File: src/rtl/prbs5_pkg.sv
// prbs5_pkg: shared state encoding and PRBS5 polynomial constants (x^5+x^2+1).
package prbs5_pkg;
    typedef enum logic [1:0] {FILL, SYNC, LOCKED} state_t;
    localparam int PRBS5_LEN    = 5;
    localparam int TAP_A        = 2;
    localparam int TAP_B        = 4;
    localparam int PRBS5_PERIOD = 31;
endpackage

File: src/rtl/prbs5_history.sv
// prbs5_history: 5-bit history of the received stream; predicts the next bit as hist[2]^hist[4].
module prbs5_history
    import prbs5_pkg::*;
(
    input  logic clk,
    input  logic reset,
    input  logic en,
    input  logic sel_pred,
    input  logic din,
    output logic pred,
    output logic hist_zero
);
    logic [PRBS5_LEN-1:0] hist;
    assign pred      = hist[TAP_A] ^ hist[TAP_B];
    assign hist_zero = ~|hist;
    always_ff @(posedge clk or negedge reset)
        if (!reset)
            hist <= '0;
        else if (en)
            hist <= {hist[PRBS5_LEN-2:0], sel_pred ? pred : din};
endmodule

File: config.mk
export PLATFORM = asap7
export DESIGN_NAME = prbs5_history
export DESIGN_NICKNAME = d
export VERILOG_FILES = /design/src/rtl/prbs5_pkg.sv /design/src/rtl/prbs5_history.sv
export SDC_FILE = /design/constraint.sdc
export NUM_CORES = 1
export LEC_CHECK = 0
export BUFFER_PORTS_ARGS = -buffer_cell BUFx2_ASAP7_75t_R
export CAP_MARGIN = 20
export CORE_AREA = 3 3 7.1 7.3
export CORNER = BC
export DETAILED_ROUTE_END_ITERATION = 8
export DIE_AREA = 0 0 10.1 10.3
export GPL_TIMING_DRIVEN = 0
export PLACE_DENSITY = 0.46
export SYNTH_ARGS = -nofsm -noshare
export SYNTH_HDL_FRONTEND = slang
export SYNTH_SLANG_ARGS = --single-unit
File: constraint.sdc
# times in ps, capacitances in fF
create_clock -name clk -period 265 [get_ports clk]
set_input_delay 66.25 -clock clk [delete_from_list [all_inputs] [get_ports clk]]
set_output_delay 66.25 -clock clk [all_outputs]
set_load 10 [all_outputs]
File: asap7_excerpts/config.mk
# Some lines of asap7/config.mk
# A value set with ?= is a default, which the design's own settings replace.
export DONT_USE_CELLS          = *x1p*_ASAP7* *xp*_ASAP7*
export DONT_USE_CELLS          += SDF* ICG*
export IO_PLACER_H             ?= M4
export IO_PLACER_V             ?= M5
export MIN_ROUTING_LAYER       ?= M2
export MIN_CLK_ROUTING_LAYER   ?= M4
export MAX_ROUTING_LAYER       ?= M7
File: asap7_excerpts/tech.lef
# Some lines of asap7/lef/asap7_tech_1x_201209.lef
LAYER M1
  TYPE ROUTING ;
  DIRECTION VERTICAL ;
  PITCH 0.036 ;
  WIDTH 0.018 ;
END M1
LAYER M2
  TYPE ROUTING ;
  DIRECTION HORIZONTAL ;
  WIDTH 0.018 ;
  PITCH 0.045 0.036 ;
END M2
LAYER M3
  TYPE ROUTING ;
  DIRECTION VERTICAL ;
  PITCH 0.036 ;
  WIDTH 0.018 ;
END M3
LAYER M4
  TYPE ROUTING ;
  DIRECTION HORIZONTAL ;
  PITCH 0.048 ;
  WIDTH 0.024 ;
END M4
LAYER M5
  TYPE ROUTING ;
  DIRECTION VERTICAL ;
  PITCH 0.048 ;
  WIDTH 0.024 ;
END M5
LAYER M6
  TYPE ROUTING ;
  DIRECTION HORIZONTAL ;
  PITCH 0.064 ;
  WIDTH 0.032 ;
END M6
LAYER M7
  TYPE ROUTING ;
  DIRECTION VERTICAL ;
  PITCH 0.064 ;
  WIDTH 0.032 ;
  TYPE ROUTING ;
  DIRECTION VERTICAL ;
END M7
# Some lines of asap7/lef/asap7sc7p5t_28_R_1x_220121a.lef
SITE asap7sc7p5t
  CLASS CORE ;
  SIZE 0.054 BY 0.270 ;
END asap7sc7p5t
File: asap7_excerpts/setRC.tcl
# Some lines of asap7/setRC.tcl
# kohm/um and fF/um, for estimates until the routed wires are extracted.
set_layer_rc -layer M2 -resistance 4.62311E-02 -capacitance 1.84542E-01
set_layer_rc -layer M3 -resistance 3.63251E-02 -capacitance 1.53955E-01
set_layer_rc -layer M4 -resistance 2.03083E-02 -capacitance 1.89434E-01
set_layer_rc -layer M5 -resistance 1.93005E-02 -capacitance 1.71593E-01
set_layer_rc -layer M6 -resistance 1.18619E-02 -capacitance 1.76146E-01
set_layer_rc -layer M7 -resistance 1.25311E-02 -capacitance 1.47030E-01
set_wire_rc -signal -resistance 3.23151E-02 -capacitance 1.73323E-01
set_wire_rc -clock -resistance 5.13971E-02 -capacitance 1.44549E-01
File: asap7_excerpts/cells.lib
/* Parts of the Liberty data used for synthesis and timing (excerpt, values as in the source).
   Cells: for some kinds of gate, the type with the most instances after synthesis (run 1). Some
   cells of the worst setup path after layout (run 1) are included. Some of that path's arcs have
   their delay table, with only the index points near the path's slews and loads. All files have the
   units and conditions of the first. Other cells, attributes and tables are omitted. */
/* asap7/lib/NLDM/asap7sc7p5t_AO_RVT_FF_nldm_211120.lib.gz */
library (asap7sc7p5t_AO_RVT_FF_nldm_211120) {
  delay_model : table_lookup;
  capacitive_load_unit (1,ff);
  leakage_power_unit : "1pW";
  time_unit : "1ps";
  voltage_unit : "1V";
  nom_temperature : 0;
  nom_voltage : 0.77;
  operating_conditions (PVT_0P77V_0C) {
    process : 1;
    temperature : 0;
    voltage : 0.77;
  }
  cell (AOI21x1_ASAP7_75t_R) {
    area : 0.11664;
    leakage_power () {
      value : 80.7926;
    }
    pin (Y) {
      direction : output;
      function : "(!A1 * !B) + (!A2 * !B)";
      max_capacitance : 23.04;
    }
    pin (A1) {
      direction : input;
      capacitance : 1.23979;
    }
    pin (A2) {
      direction : input;
      capacitance : 1.08977;
    }
    pin (B) {
      direction : input;
      capacitance : 1.24162;
    }
  }
}
/* asap7/lib/NLDM/asap7sc7p5t_INVBUF_RVT_FF_nldm_220122.lib.gz */
library (asap7sc7p5t_INVBUF_RVT_FF_nldm_211120) {
  lu_table_template (delay_template_7x7_x1) {
    variable_1 : input_net_transition;
    variable_2 : total_output_net_capacitance;
  }
  cell (BUFx2_ASAP7_75t_R) {
    area : 0.0729;
    pin (Y) {
      direction : output;
      function : "A";
      max_capacitance : 92.16;
      timing () {
        related_pin : "A";
        timing_sense : positive_unate;
        timing_type : combinational;
        cell_rise (delay_template_7x7_x1) {
          index_1 ("10, 20");
          index_2 ("2.88, 5.76, 11.52");
          values ( \
            "16.6819, 20.7855, 28.5441", \
            "19.4002, 23.4934, 31.2509" \
          );
        }
      }
    }
    pin (A) {
      direction : input;
      capacitance : 0.577042;
    }
  }
}
/* asap7/lib/NLDM/asap7sc7p5t_OA_RVT_FF_nldm_211120.lib.gz */
library (asap7sc7p5t_OA_RVT_FF_nldm_211120) {
  cell (OA21x2_ASAP7_75t_R) {
    area : 0.10206;
    leakage_power () {
      value : 118.393;
    }
    pin (Y) {
      direction : output;
      function : "(A1 * B) + (A2 * B)";
      max_capacitance : 92.16;
    }
    pin (A1) {
      direction : input;
      capacitance : 0.618357;
    }
    pin (A2) {
      direction : input;
      capacitance : 0.64849;
    }
    pin (B) {
      direction : input;
      capacitance : 0.636321;
    }
  }
}
/* asap7/lib/NLDM/asap7sc7p5t_SIMPLE_RVT_FF_nldm_211120.lib.gz */
library (asap7sc7p5t_SIMPLE_RVT_FF_nldm_250407) {
  lu_table_template (delay_template_7x7) {
    variable_1 : input_net_transition;
    variable_2 : total_output_net_capacitance;
  }
  cell (AND5x1_ASAP7_75t_R) {
    area : 0.11664;
    pin (Y) {
      direction : output;
      function : "(A * B * C * D * E)";
      max_capacitance : 368.64;
      timing () {
        related_pin : "E";
        timing_sense : positive_unate;
        timing_type : combinational;
        cell_rise (delay_template_7x7) {
          index_1 ("20, 40");
          index_2 ("5.76, 11.52");
          values ( \
            "44.9093, 60.8201", \
            "46.409, 62.3741" \
          );
        }
      }
    }
    pin (A) {
      direction : input;
      capacitance : 0.565781;
    }
    pin (B) {
      direction : input;
      capacitance : 0.521039;
    }
    pin (C) {
      direction : input;
      capacitance : 0.519626;
    }
    pin (D) {
      direction : input;
      capacitance : 0.519304;
    }
    pin (E) {
      direction : input;
      capacitance : 0.560405;
    }
  }
}
/* asap7/lib/NLDM/asap7sc7p5t_SEQ_RVT_FF_nldm_220123.lib */
library (asap7sc7p5t_SEQ_RVT_FF_nldm_220123) {
  lu_table_template (delay_template_7x7) {
    variable_1 : input_net_transition;
    variable_2 : total_output_net_capacitance;
  }
  cell (DFFASRHQNx1_ASAP7_75t_R) {
    area : 0.37908;
    leakage_power () {
      value : 190.671;
    }
    pin (QN) {
      direction : output;
      function : "IQN";
      max_capacitance : 46.08;
      timing () {
        related_pin : "CLK";
        timing_sense : non_unate;
        timing_type : rising_edge;
        cell_rise (delay_template_7x7) {
          index_1 ("5, 10");
          index_2 ("2.88, 5.76");
          values ( \
            "46.3054, 55.9834", \
            "47.8334, 57.5094" \
          );
        }
      }
    }
    pin (CLK) {
      direction : input;
      capacitance : 0.503152;
    }
    pin (D) {
      direction : input;
      capacitance : 0.623429;
    }
    pin (RESETN) {
      direction : input;
      capacitance : 0.802909;
    }
    pin (SETN) {
      direction : input;
      capacitance : 1.16446;
    }
    ff (IQN,IQNN) {
      clear : "!SETN";
      clocked_on : "CLK";
      next_state : "!D";
      preset : "!RESETN";
    }
  }
}
-- After elaboration in Yosys (flattened, before gate mapping)
Index checks and enable logic that the tools add are counted.
- register bits: 5
- latch bits: 0
- RAM bits: 0
- bits in read-only memories: 0
- output and inout port bits: 2
- memories kept: 0
- add/sub/neg operators: 0
- multiply operators: 0
- divide/modulo/power cells: 0
- order comparisons: 0
- equality and inequality tests: 0
- shifts and indexed selects: 0
- multiplexer cells: 1
- bitwise logic cells: 1
- reduce and logical (&&, ||, !) cells: 2
- operators by type and width (operator ; count):
    $reduce_or 5->1 ; 1
    $logic_not 1->1 ; 1
    $mux 1 ; 1
    $xor 1x1->1 ; 1

-- Logic depth before layout (Yosys ltp)
Gate-level depths: netlist (run 1).
- depth after elaboration: 2
- depth in mapped cells: 3
- gate-level depth less buffers: 3

-- Worst setup path after synthesis (run 1)
No wires, ideal clock.
- path type: register to output
- start: register hist[2]
- end: output port hist_zero
- data arrival time: 104.1 ps
- setup slack: 94.7 ps
- stages on the path, launching flop included: 2
- path buffers: 0
- path through: DFFASRHQNx1 -> AND5x1
- cells in the longest elaborated chain, start to end: 2
- RTL lines (item ; RTL line ; text):
    start, declared ; prbs5_history.sv:13 ; logic [PRBS5_LEN-1:0] hist;
    start signal, assigned ; prbs5_history.sv:20 ; hist <= {hist[PRBS5_LEN-2:0], sel_pred ? pred : din};
    $reduce_or 5->1 ; prbs5_history.sv:15 ; assign hist_zero = ~|hist;
    $logic_not 1->1 ; prbs5_history.sv:15 ;
    end, declared ; prbs5_history.sv:11 ; output logic hist_zero
Every way passes these cells.

-- Final worst setup path (run 1)
Same ends and word-level chain as after synthesis.

-- Cells and area after synthesis (run 1), for the excerpt's cell types
- cells by type (library cell ; count ; area (sq um)):
    DFFASRHQNx1 ; 5 ; 1.895
    AOI21x1 ; 3 ; 0.350
    OA21x2 ; 3 ; 0.306
    AND5x1 ; 1 ; 0.117
    other types (6) ; 10 ; 0.787
    total ; 22 ; 3.455

-- Worst setup path after layout (run 1), arc by arc
Extracted parasitics: loads include the wires, and delays are computed at the effective capacitance, not at the whole load.
- path type: register to output
- launch clock arrival: 25.9 ps
- arc by arc (library cell ; timing arc ; edges ; input wire delay (ps) ; slew at the input (ps) ; fanout ; load (fF) ; arc delay (ps) ; output arrival (ps)):
    DFFASRHQNx1 ; CLK -> QN ; rise -> rise ; 0.0 ; 8.8 ; 4 ; 4.21 ; 51.7 ; 77.6
    AND5x1 ; E -> Y ; rise -> rise ; 0.5 ; 36.5 ; 1 ; 0.82 ; 32.4 ; 110.5
    BUFx2 ; A -> Y ; rise -> rise ; 0.1 ; 12.9 ; 1 ; 10.29 ; 26.7 ; 137.4
- data arrival time: 139.0 ps
- required time: 198.7 ps
- setup slack: 59.7 ps

==> results of run 1 <==
==> per-stage QoR <==
stage / power, uW / util, % / setup WS (ps) / instances
after floorplan: 56.49 / - / 94.69 / 26
after global placement: 62.33 / 30.13 / 89.14 / 62
after detailed placement: 62.60 / 30.13 / 87.96 / 62
after CTS: 94.35 / 31.91 / 58.92 / 66
after global routing: 96.27 / 31.91 / 55.94 / 66
final: 93.26 / 31.91 / 59.71 / 66
==> routing by layer <==
metal  up-vias  GRT usage [%]  wire (microns)
M5           0         0.7979               4
M7           -              0               0
M4           3          1.297              14
M6           0              0               0
M2         125          1.710              30
M1          94              -               -
M3          10          1.447              30
==> critical path, delay by kind of cell (launching register included) <==
family,cells,cell delay (ps)
buffers and inverters,1,27
and+or+nand+nor,1,32
DFF,1,52
==> logic make-up after synthesis <==
family          Yosys count
compound gates            7
xor+xnor                  1
buf+inv                   3
flops                     5
other cells               1
simple gates              5
==> cell type report <==
class	instances	area [sq um]
clock buffer	4	0.2916
fill	89	11.17
inverter	3	0.1312
multi-input combinational	13	1.385
sequential	5	1.895
tap	30	0.8748
tie	5	0.2187
timing repair buffer	6	0.4374
==> final timing paths <==
check	startpoint	to	slack, ps	cells past startpoint
worst max-delay path	hist[2]$_DFFE_PN0P_	hist_zero	60	2
worst min-delay path	reset	hist[0]$_DFFE_PN0P_	35	1
worst max register to register	hist[2]$_DFFE_PN0P_	hist[0]$_DFFE_PN0P_	142	3
worst min register to register	hist[3]$_DFFE_PN0P_	hist[3]$_DFFE_PN0P_	42	1
max in group asynchronous	reset	hist[3]$_DFFE_PN0P_	220	1
min in group clk	hist[3]$_DFFE_PN0P_	hist[3]$_DFFE_PN0P_	42	1
==> report_power, final <==
group | switching, uW | total, uW | internal (uW) | leakage (uW)
clock | 11.5 | 31.3 | 19.8 | 0.000174
sequential | 5.03 | 36.5 | 31.5 | 0.000611
combinational | 14.4 | 25.5 | 11.1 | 0.00136
==> placed cells by master, fill, tap and decap left out, drive strengths merged <==
| cell type | count |
|---|---|
| OA21 | 3 |
| TIEHI | 5 |
| AOI21 | 3 |
| AO21 | 1 |
| NAND2 | 1 |
| XOR2 | 1 |
| AND2 | 3 |
| INV | 3 |
| AND5 | 1 |
| BUF | 10 |
| DFFASRHQN | 5 |
==> flow_summary.yaml, run 1 <==
worst_setup_path:
  critical_path_class: "register to output pin"
  required_ps: 199
  crit_fanout: 4
  slowest_delay_ps: 52
  cp-end-kind: "output pin"
  crit_path_start_kind: "register"
  slowest_stage: "DFFASRHQNx1"
  cp.arrival_ps: 139
  path_cells: "AND5x1 -> BUFx2"
yosys:
  async_reset_ff_share_pct: 100.0
  synth.distinct_cells: 10
  synth_flop_cell: "DFFASRHQNx1"
  syn_area_sq_um: 3.455
  syn_inst: 22
  syn_area_per_cell_sq_um: 0.1570
  yosys.area_share.simple_pct: 13.50
  yosysMostFrequentCell: "DFFASRHQNx1"
  synth_compound_area_share_pct: 21.94
  yosysTopAreaCell: "DFFASRHQNx1"
  ys_top_cells_by_count: "5 x DFFASRHQNx1, 3 x AND2x2, 3 x AOI21x1, 3 x INVx1, 3 x OA21x2"
  yosys_register_bits: 5
  ys_warn_count: 1
  synth_top_area_share_pct: 54.85
  synth_comb_area_leader: "compound AO/OA/AOI/OAI gates"
  synth_fa_ha_area_share_pct: 0
  synth_seq_area_share_pct: 54.85
  synthTopCellsByArea: "DFFASRHQNx1 55%, AOI21x1 10%, OA21x2 8.9%"
  synth_xor_area_share_pct: 4.641
cts:
  worstSkewPairLatency_ps: 26
  h-tree-depth: 1
  cts_sinks: 5
  clockBufferDepth: 2
  cts.repair.resized: 0
  clk_pin_slew_ps: 9
  cts_setup_buffers: 0
  cts_tree: "built"
  cts_buffers: 3
  hold_buffers: 0
  cts_root_buf: "BUFx2"
final_layout:
  layout-drive-gt1-share_pct: 50.00
  top_register: "hist"
  largestRegisters: "hist: 5 flops"
  largest_register_ff_count: 5
  final_nets: 42
  synthToLayoutAreaGrowth_pct: 51.50
  antenna_cells: 0
  stdcell_area_sq_um: 5.234
timing:
  min_period_ps: 205.3
  rsz0062_at_grt: "false"
  worst_pin_slew_ps: 41.60
  worst_clock_skew_ps: 0.8641
  final.setup.tns_ps: 0
  hold_slack_ps: 34.88
  setup_viol: 0
  fmax_mhz: 4871
  fin_crit_sh_pct: 77.47
  final-hold-violation-count: 0
  maxSlewViolCount: 0
  relSlewSlack_pct: 87.00
detailed_routing:
  firstDrtPassIters: 1
  drt-total-wl_microns: 79
  wl_per_cell_microns: 1.197
  drtIter0Drc: 0
  antenna_left: 0
  drcViolationCount: 0
  vias: 232
  avgViaCountPerCell: 3.515
power_and_ir_drop:
  p_leak_uw: 0.002147
  peakVddDrop_mv: 3.167
  power_density_mw_per_mm2: 17820
floorplanning:
  initial_core_util_pct: 21.06
  coreArea_sq_um: 16.40
  dieArea_sq_um: 104.0
  io_pins: 7
  die-width_microns: 10.10
  fp-row-count: 15
  die_height_microns: 10.30
job:
  cap_violations: 0
global_route:
  grt-ovfl-total: 0
  track_usage_pct: 1.028
  grt_first_pass_wirelength_microns: 122
  grt_max_degree: 7
  grt_pass1_vias: 257
run_status:
  status: "finished clean"
hold_path:
  hold_class: "primary input to asynchronous set/reset pin"
placed_design:
  place_hpwl_microns: 66.40
  place.gp.congestion: 0.4389
  place_area_sq_um: 4.943
  port_buffers: 6
(Power assumes the default switching activity.)
==> inputs of run 2 (changes only) <==
- ABC_AREA: default -> 1
- PLACE_DENSITY: 0.46 -> 0.48
- clock period: 265 -> 190 ps (I/O delays scaled with it)
==> flow_summary.yaml, run 2 <==
detailed_routing:
  wirelength_m2_microns: 30
  dr_wl_m4_microns: 12
  firstDrtPassIters: 4
  drt-total-wl_microns: 81
  vias: 279
  top_layer_used: "M5"
  m3_length_microns: 32
  avgViaCountPerCell: 3.720
  drcViolationCount: 0
  wl_per_cell_microns: 1.080
  drtIter0Drc: 5
  antenna_left: 0
power_and_ir_drop:
  p_sw_uw: 51.03
  p_clk_share_pct: 30.5
  pwr-share-seq_pct: 32.1
  p_int_uw: 92.96
  peakVddDrop_mv: 4.004
  swShare_pct: 35.44
  power_uw: 144.0
  p_leak_uw: 0.002543
  p_comb_share_pct: 37.4
  power_density_mw_per_mm2: 24150
final_layout:
  antenna_cells: 0
  final-instance-count-excl-fill: 75
  layout_common_cells: "9 x BUFx2, 6 x BUFx3, 5 x DFFASRHQNx1, 5 x TIEHIx1, 4 x INVx1"
  top_register: "hist"
  final_nets: 51
  largest_register_ff_count: 5
  layout-drive-gt1-share_pct: 42.22
  synthToLayoutAreaGrowth_pct: 59.79
  largestRegisters: "hist: 5 flops"
  layout_commonest_cell: "BUFx2"
timing:
  fin_crit_sh_pct: 96.54
  final.setup.tns_ps: 0
  min_period_ps: 183.4
  worst_pin_slew_ps: 35.45
  maxSlewViolCount: 0
  finalWorstSetupSlack_ps: 6.580
  worst_clock_skew_ps: 1.133
  final-hold-violation-count: 0
  setup_viol: 0
  fmax_mhz: 5452
  relSlewSlack_pct: 88.92
  rsz0062_at_grt: "false"
yosys:
  synth_top_area_share_pct: 50.78
  yosysTopAreaCell: "DFFASRHQNx1"
  synth.distinct_cells: 13
  synth_flop_cell: "DFFASRHQNx1"
  ys_warn_count: 1
  yosys_register_bits: 5
  synth_seq_area_share_pct: 50.78
  yosysMostFrequentCell: "DFFASRHQNx1"
  async_reset_ff_share_pct: 100.0
  syn_inst: 26
  ys_top_cells_by_count: "5 x DFFASRHQNx1, 4 x INVx1, 3 x AO21x1, 3 x NOR2x1"
  syn_area_per_cell_sq_um: 0.1435
  syn_area_sq_um: 3.732
  synthTopCellsByArea: "DFFASRHQNx1 51%, AO21x1 7.0%, NOR2x1 7.0%"
job:
  cap_violations: 0
global_route:
  grt_max_degree: 7
  grt_first_pass_wirelength_microns: 120
  grt_pass1_vias: 250
  track_usage_pct: 1.034
  grt-ovfl-total: 0
cts:
  cts_root_buf: "BUFx2"
  h-tree-depth: 1
  cts_sinks: 5
  hold_buffers: 0
  worstSkewPairLatency_ps: 26
  cts_buffers: 3
  clockBufferDepth: 2
  cts_tree: "built"
  clk_pin_slew_ps: 9
floorplanning:
  die_height_microns: 10.30
  initial_core_util_pct: 22.75
  die-width_microns: 10.10
  dieArea_sq_um: 104.0
  io_pins: 7
  coreArea_sq_um: 16.40
  fp-row-count: 15
worst_setup_path:
  slowest_delay_ps: 45
  cp.arrival_ps: 136
  crit_fanout: 3
  required_ps: 143
  cp-end-kind: "output pin"
  slowest_stage: "DFFASRHQNx1"
  critical_path_class: "register to output pin"
  crit_path_start_kind: "register"
  path_cells: "AND2x2 -> AND4x1 -> BUFx2"
hold_path:
  hold_class: "primary input to asynchronous set/reset pin"
placed_design:
  placed_cells: 66
  place_hpwl_microns: 65
  post-place-ws_ps: 21.56
  place.gp.congestion: 0.4404
  port_buffers: 6
run_status:
  status: "finished clean"
-- run 2: power by group through the flow --
| stage | clock network, uW | logic (uW) | registers (uW) |
|---|---|---|---|
| after CTS | 44.6 | 53.2 | 46.2 |
| after global placement | 0 | 41.4 | 48.6 |
| after floorplan | 0 | 33.1 | 47.8 |
| after detailed placement | 0 | 41.6 | 48.7 |
| final | 44.0 | 53.9 | 46.2 |
| after global routing | 46.1 | 56.1 | 46.6 |
-- run 2: worst max-delay path, delay by kind of cell (launching register included) --
| family | cells | cell delay [ps] |
|---|---|---|
| flops | 1 | 45 |
| buf+inv | 1 | 26 |
| simple gates | 2 | 37 |
-- run 2: worst paths after layout --
| kind | from | end | slack [ps] | cells after the start |
|---|---|---|---|---|
| worst max-delay path | hist[2]$_DFFE_PN0P_ | hist_zero | 7 | 3 |
| worst min-delay path | reset | hist[4]$_DFFE_PN0P_ | 16 | 1 |
| worst max register to register | hist[2]$_DFFE_PN0P_ | hist[0]$_DFFE_PN0P_ | 75 | 4 |
| worst min register to register | hist[3]$_DFFE_PN0P_ | hist[4]$_DFFE_PN0P_ | 51 | 2 |
| max in group asynchronous | reset | hist[2]$_DFFE_PN0P_ | 163 | 1 |
| min in group clk | en | hist[1]$_DFFE_PN0P_ | 40 | 2 |
-- run 2: cell families (layout without fill, tap and decap cells) --
logic type                after synthesis  count (layout)  synth area share, %
buffers and inverters                   5              20                6.250
AOI/OAI and AO/OA                       6               6                16.41
and+or+nand+nor                         8               8                20.70
other                                   1               5                1.172
DFF                                     5               5                50.78
xor gates and xnor gates                1               1                4.688
-- run 2: what timing repair did --
item | in CTS | in global routing
resized for setup | 0 | 1
setup buffers | 5 | 0
pin swaps | 0 | 0
setup endpoints to repair | 1 | 1
hold endpoints to repair | 0 | 0
gates cloned | 0 | 0
-- run 2: stage by stage --
step                area [sq um]  utilization, %  hold slack [ps]
global placement           5.220           31.82            48.72
floorplan                  3.907               -            30.60
detailed placement         5.220           31.82            49.89
finish                     5.963           36.36            15.82
CTS                        5.949           36.27            15.78
global route               5.963           36.36            15.01
-- run 2: routing by layer --
| layer | vias to the layer above | GRT usage [%] |
|---|---|---|
| M1 | 111 | - |
| M2 | 147 | 1.813 |
| M3 | 17 | 1.447 |
| M4 | 4 | 0.8644 |
| M5 | 0 | 1.140 |
| M6 | 0 | 0 |
| M7 | - | 0 |
-- run 2: area by class of cell --
class,count,area (sq um)
clock buffer,4,0.2916
fill,94,10.44
inverter,5,0.2333
multi-input combinational,15,1.560
sequential,5,1.895
tap,30,0.8748
tie,5,0.2187
timing repair buffer,11,0.8894
